<file path="src/rtl/sub_pkg.sv">
// Shared types and helpers for the bit-serial subtractor.
// State encoding plus the counter-width function.
package sub_pkg;

  typedef enum logic [1:0] {
    IDLE  = 2'd0,
    SHIFT = 2'd1,
    DONE  = 2'd2
  } state_e;

  function automatic int unsigned clog2(input int unsigned n);
    int unsigned r;
    r = 0;
    for (int i = 0; i < 32; i++) begin
      if ((32'd1 << i) < n) r = i + 1;
    end
    return r;
  endfunction

endpackage

</file>
<file path="src/rtl/full_sub.sv">
// One-bit full subtractor: d = a - b - c, bo = borrow out.
// Shared bit-time datapath cell.
module full_sub (
  input  logic a,
  input  logic b,
  input  logic c,
  output logic d,
  output logic bo
);

  assign d  = a ^ b ^ c;
  assign bo = (~a & b) | (~(a ^ b) & c);

endmodule

</file>
<file path="src/rtl/serial_sub.sv">
// Bit-serial subtractor: LSB-first, one bit per cycle
// through a single full_sub cell.
module serial_sub
  import sub_pkg::*;
#(
  parameter int WIDTH = 8
) (
  input  logic             clk,
  input  logic             rst,
  input  logic             start,
  input  logic [WIDTH-1:0] a_in,
  input  logic [WIDTH-1:0] b_in,
  input  logic             bin,
  output logic             ready,
  output logic             busy,
  output logic             done,
  output logic [WIDTH-1:0] diff,
  output logic             bout
);

  localparam int unsigned LW = clog2(WIDTH);
  localparam int unsigned CW = (LW > 0) ? LW : 1;
  localparam logic [CW-1:0] LAST = CW'(WIDTH - 1);

  state_e           state_q;
  logic [WIDTH-1:0] a_q, b_q, diff_q, diff_d;
  logic [CW-1:0]    cnt_q;
  logic             brw_q, bout_q;
  logic             ready_q, busy_q, done_q;
  logic             d_w, bo_w;

  full_sub u_cell (
    .a  (a_q[0]),
    .b  (b_q[0]),
    .c  (brw_q),
    .d  (d_w),
    .bo (bo_w)
  );

  // New bit enters at the MSB so the LSB-first result lands aligned.
  if (WIDTH > 1) begin : g_wide
    assign diff_d = {d_w, diff_q[WIDTH-1:1]};
  end else begin : g_one
    assign diff_d = d_w;
  end

  always_ff @(posedge clk) begin
    if (rst) begin
      state_q <= IDLE;
      ready_q <= 1'b1;
      busy_q  <= 1'b0;
      done_q  <= 1'b0;
      diff_q  <= '0;
      bout_q  <= 1'b0;
      cnt_q   <= '0;
      brw_q   <= 1'b0;
      a_q     <= '0;
      b_q     <= '0;
    end else begin
      unique case (state_q)
        IDLE: begin
          if (start) begin
            a_q     <= a_in;
            b_q     <= b_in;
            brw_q   <= bin;
            cnt_q   <= '0;
            diff_q  <= '0;
            bout_q  <= 1'b0;
            state_q <= SHIFT;
            ready_q <= 1'b0;
            busy_q  <= 1'b1;
          end
        end
        SHIFT: begin
          diff_q <= diff_d;
          brw_q  <= bo_w;
          a_q    <= a_q >> 1;
          b_q    <= b_q >> 1;
          cnt_q  <= cnt_q + 1'b1;
          if (cnt_q == LAST) begin
            bout_q  <= bo_w;
            state_q <= DONE;
            busy_q  <= 1'b0;
            done_q  <= 1'b1;
          end
        end
        DONE: begin
          state_q <= IDLE;
          done_q  <= 1'b0;
          ready_q <= 1'b1;
        end
        default: begin
          state_q <= IDLE;
          ready_q <= 1'b1;
          busy_q  <= 1'b0;
          done_q  <= 1'b0;
        end
      endcase
    end
  end

  assign ready = ready_q;
  assign busy  = busy_q;
  assign done  = done_q;
  assign diff  = diff_q;
  assign bout  = bout_q;

endmodule

</file>
<file path="config.mk">
export PLATFORM = ihp-sg13g2
export DESIGN_NAME = serial_sub
export DESIGN_NICKNAME = d
export VERILOG_FILES = /design/src/rtl/sub_pkg.sv /design/src/rtl/full_sub.sv /design/src/rtl/serial_sub.sv
export SDC_FILE = /design/constraint.sdc
export NUM_CORES = 1
export LEC_CHECK = 0
export BUFFER_PORTS_ARGS = -buffer_cell sg13g2_buf_2
export CORE_ASPECT_RATIO = 1.4
export CORE_UTILIZATION = 50
export CTS_BUF_LIST = sg13g2_buf_4 sg13g2_buf_8 sg13g2_buf_16
export DETAILED_ROUTE_END_ITERATION = 16
export PLACE_DENSITY = 0.79
export RECOVER_POWER = 25
export SLEW_MARGIN = 5
export SYNTH_ARGS = -nofsm -noshare
export SYNTH_HDL_FRONTEND = slang
export SYNTH_SLANG_ARGS = --single-unit
</file>
<file path="constraint.sdc">
create_clock -name clk -period 0.8 [get_ports clk]
set_input_delay 0.04 -clock clk [delete_from_list [all_inputs] [get_ports clk]]
set_output_delay 0.04 -clock clk [all_outputs]
set_load 0.005 [all_outputs]
</file>
==> flow_summary.toml, run 1 <==
[timing]
rsz0062_at_grt = "yes"
fin_setup_tns_ns = -1.68
hold_viol_final = 0
drv_fanout = 0
max-slew-margin-rel_pct = 93.2
max_freq_mhz = 1100
min_period_ns = 0.908
setup_viol = 29
finalWorstSetupSlack_ns = -0.108
finalCritPeriodShare_pct = 114
worstMarginPinSlew_ns = 0.170
skew_ns = 0.00471
maxSlewViolCount = 0

[worst_setup_path]
cp.arrival_ns = 1.01
worstPathCellList = "nor2_2, or2_2, buf_8, buf_2, buf_8, a22oi_1, nor2_1"
ff2ff_setup_slack_ns = -0.11
start_kind = "register"
path_class = "reg -> reg"
max_stage_delay_ns = 0.21
slowest_stage = "dfrbpq_2"
path_max_fanout = 7
path_common_cell = "buf_8"
cp-end-kind = "register"
critPathRequiredTime_ns = 0.90

[clocking]
ctsLongestPathBuffers = 2
htree_levels = 3
clk_latency_ns = 0.22
clk_pin_slew_ns = 0.04
cts_root_buf = "buf_4"
cts_made_buffers = 9
clkSinkCount = 34
cts_tree = "built"

[logic_synthesis]
synth_cell_type_count = 27
ys_seq_elements = 34
synth.avg_cell_area_sq_um = 17.8
synth_top_area_share_pct = 55.5
seq_area_frac_synth_pct = 55.5
synth_area_sq_mm = 0.00300
yosys_warnings = 1
yosys-top-cells-area = "dfrbpq_1 56%, a221oi_1 6.8%, a21oi_1 5.4%, buf_8 4.7%, nor2_1 4.6%"
yosys_most_used_dff = "dfrbpq_1"
synth_top_area_cell = "dfrbpq_1"
syn_inst = 169

[global_route]
grt_pass1_vias = 1537
grt_pass1_wl_microns = 9190
grt_use_total_pct = 6.63
grt_max_degree = 9
antenna_found_initial = 0
grt_overflow_total = 0

[detailed_routing]
wl_per_cell_microns = 20.8
wl_microns = 5890
drt_iter0_markers = 80
dr.pass1.iters = 4
vias = 1498
viasPerCell = 5.29
ant_nets = 0
drc = 0

[floorplan]
die_h_microns = 127
die_w_microns = 100
rows = 23
num_tap_cells = 0
start_util_pct = 53.3
io_pins = 32
die_area_sq_mm = 0.0127
core_sq_mm = 0.00563

[layout]
final_cell_area_sq_mm = 0.00423
multi_input_area_sq_mm = 0.00111
stdcell_count = 283
final_net_count = 298
register_area_sq_mm = 0.00167
layout_common_cells = "34 x tiehi, 32 x dfrbpq_1, 32 x buf_2"
drive_gt1_share_pct = 27.2
syn_to_final_growth_pct = 41.1
fillers = 259
antenna_cells = 0
fin_util_pct = 75.1
layout_commonest_cell = "tiehi"

[placement]
placedCellCount = 250
gp_congestion = 0.505
dp_hpwl_microns = 4110
io_buffers = 31
pre_cts_slack_ns = -0.114
placed_area_sq_mm = 0.00360

[run]
cap_violations = 0

[power_and_ir_drop]
ir_worst_vdd_mv = 8.75
power.density_mw_per_mm2 = 884
power.leakage_nw = 118

[outcome]
violations = "negative setup slack"
run_status = "finished, violations left"

[min_path]
hold_class = "in -> reg"
per-stage QoR:
step	power, mW	hold slack (ns)
6_report	3.74	0.00383
5_1_grt	3.88	0.00212
4_1_cts	3.71	0.000336
3_5_place_dp	2.77	0.226
3_3_place_gp	2.76	0.222
2_1_floorplan	2.68	0.153
registers in the layout (all words and copies together), names as in the netlist:
name     count
bout         1
state_q      2
busy         1
cnt_q        3
b_q          8
a_q          8
diff         8
brw_q        1
done         1
ready        1
metal layers:
metal	wire (microns)	GRT usage [%]	share of wire [%]
Metal5	0	0	0
Metal3	2240	9.77	38
Metal4	185	0	3.1
Metal2	3460	17.5	59
cell usage after synthesis, types with 2 or more instances:
| master | count |
|---|---|
| o21ai_1 | 7 |
| nor3_1 | 2 |
| nor2_1 | 19 |
| dfrbpq_1 | 34 |
| buf_4 | 3 |
| buf_1 | 3 |
| nand2_1 | 15 |
| inv_1 | 16 |
| xnor2_1 | 2 |
| nor2b_1 | 2 |
| buf_8 | 6 |
| a22oi_1 | 11 |
| a21oi_1 | 18 |
| nand2b_1 | 5 |
| a221oi_1 | 14 |
final timing paths:
kind,cells after the start,start,to
min reg2reg,2,done,done
max reg2reg,7,state_q[0],a_q[7]
min,3,a_in[0],a_q[0]
max,7,state_q[0],a_q[7]
report_power, final:
part,internal (mW),switching (mW)
registers,2.40,0.0416
clock network,0.438,0.425
logic,0.241,0.200
total,3.08,0.667
area by class of cell:
cell class	count	share of cell area, %
flip-flops and latches	34	39.4
multi-input cells	105	26.2
repair buffers	78	22.5
tie cells	34	5.83
clock buffers	9	3.09
inverters	16	2.06
clock inverters	7	0.900
timing repair:
item                       in CTS  in global routing
hold endpoints to repair        6                  0
pin swaps                      23                 11
hold buffers                    6                  0
setup endpoints to repair      29                 31
resized for setup              24                 17
setup buffers                  10                  2
worst max-delay path, delay by kind of cell (launching register included):
family	cells	cell delay (ns)
and+or+nand+nor	3	0.25
DFF	1	0.21
buffers and inverters	3	0.25
AOI/OAI and AO/OA	1	0.07
kinds of logic after synthesis:
logic type / share of synthesized area, %
multiplexers: 0.605
other: 0.242
flip-flops: 55.5
buffers and inverters: 10.1
AO/OA/AOI/OAI: 18.7
AND/OR/NAND/NOR: 13.8
XOR/XNOR: 0.967
Power figures use the tool's default switching activity.
==> run 2: changes to the inputs <==
Settings changed: REMOVE_ABC_BUFFERS from default to 1.
==> run 2 against run 1 <==
Net effect: the flow still finishes with violations (negative setup slack); worst hold slack improved by 0.011 ns; via count grew 0.47%; clock skew about the same; first-iteration DRC count is 6.3% lower; wire length fell by 1.6%; critical path depth is 2 lower; sequential cell count stayed put; final area grew 3.0%; worst setup slack got worse by 0.0050 ns; clock power fell by 2%; final cell count is 1.8% higher; critical path type unchanged; critical endpoint is now a_q[4]; highest routed layer unchanged.
==> flow_summary.toml, run 2 (same netlist as run 1, synthesis figures left out) <==
[worst_setup_path]
cp-end-kind = "register"
path_delay_family = "buffers and inverters"
path_max_fanout = 8
critPathRequiredTime_ns = 0.87
worstPathCellList = "buf_2, nor2b_2, buf_8, a21oi_1, a221oi_1"
path_buf_inv = 2
slowest_stage = "dfrbpq_2"
path_class = "reg -> reg"
max_stage_delay_ns = 0.21
start_kind = "register"
cp.arrival_ns = 0.98

[floorplan]
io_pins = 32
rows = 23
die_w_microns = 100
num_tap_cells = 0
die_area_sq_mm = 0.0127
start_util_pct = 53.3
die_h_microns = 127
core_sq_mm = 0.00563

[clocking]
cts_made_buffers = 9
clk_pin_slew_ns = 0.04
htree_levels = 3
clkSinkCount = 34
ctsLongestPathBuffers = 2
cts_root_buf = "buf_4"
cts_tree = "built"
clk_latency_ns = 0.22

[layout]
fillers = 232
drive_gt1_share_pct = 29.2
register_area_sq_mm = 0.00167
layout_commonest_cell = "tiehi"
multi_input_area_sq_mm = 0.00112
layout_common_cells = "34 x tiehi, 33 x buf_2, 32 x dfrbpq_1"
syn_to_final_growth_pct = 45.3
final_cell_area_sq_mm = 0.00436
final_net_count = 304
antenna_cells = 0

[timing]
worstMarginPinSlew_ns = 0.166
finalCritPeriodShare_pct = 114
finalWorstSetupSlack_ns = -0.113
setup_viol = 28
rsz0062_at_grt = "yes"
max-slew-margin-rel_pct = 93.4
hold_viol_final = 0
min_period_ns = 0.913
hold_slack_ns = 0.0146
skew_ns = 0.00462
max_freq_mhz = 1100
maxSlewViolCount = 0
drv_fanout = 0

[detailed_routing]
drc = 0
viasPerCell = 5.23
drt_iter0_markers = 75
wl_microns = 5800
vias = 1505
wl_per_cell_microns = 20.1
dr.pass1.iters = 4
ant_nets = 0

[power_and_ir_drop]
power.leakage_nw = 117
power.density_mw_per_mm2 = 861
ir_worst_vdd_mv = 7.10

[placement]
dp_hpwl_microns = 4000
gp_congestion = 0.501
placed_area_sq_mm = 0.00364
io_buffers = 31

[global_route]
grt_overflow_total = 0
antenna_found_initial = 0
grt_pass1_vias = 1546
grt_pass1_wl_microns = 9040
grt_use_total_pct = 6.63
grt_max_degree = 9

[outcome]
run_status = "finished, violations left"
violations = "negative setup slack"

[min_path]
hold_class = "in -> reg"

[run]
cap_violations = 0
[run 2: worst paths after layout]
path                                 start      to  slack [ns]  depth (start not counted)
worst min register to register      b_q[6]  b_q[6]        0.31                          2
worst max register to register  state_q[1]  a_q[4]       -0.11                          5
worst min-delay path               b_in[1]  b_q[1]        0.01                          3
worst max-delay path            state_q[1]  a_q[4]       -0.11                          5
[run 2: area by class of cell]
cell class	instances	area share, %
Inverter	16	2.00
Tie cell	34	5.66
Timing Repair Buffer	84	24.6
Clock inverter	6	0.749
Clock buffer	9	3.00
Multi-Input combinational cell	105	25.7
Sequential cell	34	38.3
[run 2: worst min-delay path, delay by kind of cell]
kind	cells	cell delay, ns
buf+inv	1	0.06
compound gates	1	0.06
simple gates	1	0.03
[run 2: stage by stage]
stage               TNS (ns)  power (mW)  setup slack (ns)  utilization [%]  cells
floorplan              -3.03        2.60            -0.168                -    189
global placement      -0.855        2.77           -0.0657             64.6    252
detailed placement     -1.63        2.77            -0.129             64.6    252
CTS                    -1.16        3.69           -0.0834             73.4    284
global route           -3.31        3.88            -0.154             77.4    288
finish                 -1.82        3.75            -0.113             77.4    288
[run 2: report_power, final]
part	internal, mW	switching [mW]
registers	2.40	0.0414
logic	0.265	0.204
clock network	0.434	0.411
[run 2: what timing repair did]
| item | CTS | global route |
|---|---|---|
| hold endpoints to repair | 14 | 1 |
| pin swaps | 17 | 25 |
| gates resized for setup | 16 | 28 |
| hold buffers | 14 | 1 |
| setup endpoints to repair | 30 | 32 |
| cloned | 0 | 0 |
| setup buffers | 3 | 3 |
[run 2: per-layer routing]
metal	GRT usage (%)	wire length (microns)	vias to the layer above
Metal4	0	147	0
Metal1	-	-	814
Metal5	0	0	-
Metal2	18.1	3380	665
Metal3	9.26	2270	26
==> run 3: changes to the inputs <==
Settings changed: CELL_PAD_IN_SITES_DETAIL_PLACEMENT from default to 0, CELL_PAD_IN_SITES_GLOBAL_PLACEMENT from default to 1, CORE_UTILIZATION 50 to 40.
==> run 3 against run 2 <==
Net effect: the flow still finishes with violations (negative setup slack); clock skew is 0.0011 ns lower; clock power barely moved; combinational power decreased by 12%; final cell count decreased by 0.69%; sequential share of layout area up 1.5 points; sequential power barely moved; utilization fell by 18 points; die area grew 17%; highest routed layer is now Metal5.
==> flow_summary.toml, run 3 (same netlist as run 1, synthesis figures left out) <==
[timing]
maxSlewViolCount = 0
skew_ns = 0.00349
max-slew-margin-rel_pct = 93.5
finalCritPeriodShare_pct = 111
setup_viol = 28
worstMarginPinSlew_ns = 0.163
finalWorstSetupSlack_ns = -0.0909
min_period_ns = 0.891
hold_slack_ns = 0.0150
max_freq_mhz = 1120
hold_viol_final = 0
fin_setup_tns_ns = -1.59
drv_fanout = 0
rsz0062_at_grt = "yes"

[global_route]
use_metal2_pct = 14.6
grtUsagemetal3_pct = 7.38
grt_use_total_pct = 5.24
grt_pass1_wl_microns = 8730
antenna_found_initial = 0
grt_max_degree = 9
busiest_layer = "Metal2"
metal4_usage_pct = 0
grt_overflow_total = 0
grt_pass1_vias = 1494

[layout]
final_cell_area_sq_mm = 0.00420
layout_common_cells = "34 x tiehi, 33 x buf_2, 32 x dfrbpq_1"
antenna_cells = 0
layout_commonest_cell = "tiehi"
syn_to_final_growth_pct = 39.8
drive_gt1_share_pct = 23.1
final_net_count = 302
fin_util_pct = 58.9
stdcell_count = 286

[worst_setup_path]
ff2ff_setup_slack_ns = -0.09
max_stage_delay_ns = 0.21
cp-end-kind = "register"
worstPathCellList = "nor2b_2, buf_8, a21oi_1, a221oi_1"
critPathRequiredTime_ns = 0.88
path_delay_family = "flip-flops"
path_buf_inv = 1
path_max_fanout = 8
cp.arrival_ns = 0.97
start_kind = "register"
slowest_stage = "dfrbpq_2"
path_class = "reg -> reg"

[clocking]
cts_made_buffers = 9
cts_tree = "built"
clkSinkCount = 34
cts_root_buf = "buf_4"
clk_pin_slew_ns = 0.04
ctsLongestPathBuffers = 2
clk_latency_ns = 0.22
htree_levels = 3

[min_path]
hold_class = "in -> reg"

[power_and_ir_drop]
finalPower_mw = 3.69
ir_worst_vdd_mv = 5.41
power.density_mw_per_mm2 = 880
power.leakage_nw = 203

[floorplan]
die_h_microns = 137
rows = 26
num_tap_cells = 0
start_util_pct = 42.1
die_w_microns = 108
die_area_sq_mm = 0.0149
io_pins = 32
core_sq_mm = 0.00712

[placement]
io_buffers = 31
placed_area_sq_mm = 0.00355
gp_congestion = 0.471
pre_cts_slack_ns = -0.120
placedCellCount = 246
dp_hpwl_microns = 3900

[detailed_routing]
wl_per_cell_microns = 19.4
drc = 0
drt_iter0_markers = 100
wl_microns = 5560
dr.pass1.iters = 4
viasPerCell = 5.07
vias = 1451
ant_nets = 0

[run]
cap_violations = 0

[outcome]
violations = "negative setup slack"
run_status = "finished, violations left"
[run 3: cell types whose count changed in the layout (fill, tap and decap cells not counted), sizes merged]
cell / delta
buf: -2
[run 3: layout make-up]
class,count,area [sq um]
Clock inverter,6,32.7
Fill cell,413,2930
Sequential cell,34,1670
Inverter,16,87.1
Clock buffer,9,131
Tie cell,34,247
Timing Repair Buffer,82,951
Multi-Input combinational cell,105,1080
[run 3: worst register-to-register path: stages (launching register included)]
cell	delay [ns]
dfrbpq_2	0.21
nor2b_2	0.20
buf_8	0.14
a21oi_1	0.07
a221oi_1	0.13
[run 3: path summary, 6_finish.rpt]
check | startpoint | to | cells past startpoint
setup reg to reg | state_q[0] | b_q[3] | 4
hold reg to reg | b_q[2] | b_q[2] | 2
hold / removal | b_in[3] | b_q[3] | 3
setup / recovery | state_q[0] | b_q[3] | 4
[run 3: report_power, final]
| group | switching (mW) | internal, mW | total [mW] |
|---|---|---|---|
| Clock | 0.414 | 0.434 | 0.848 |
| Combinational | 0.188 | 0.225 | 0.413 |
| Sequential | 0.0363 | 2.40 | 2.43 |
[run 3: timing repair]
item	CTS	global route
pin swaps	7	24
setup endpoints to repair	28	29
gates cloned	0	0
hold buffers	14	1
setup buffers	10	2
hold endpoints to repair	14	1
resized for setup	12	16
[run 3: metal layers]
metal / share of wire (%) / routed length (microns) / vias to the layer above
Metal1: - / - / 809
Metal2: 59 / 3280 / 610
Metal3: 38 / 2130 / 29
Metal4: 2.1 / 118 / 3
Metal5: 0.49 / 27 / -
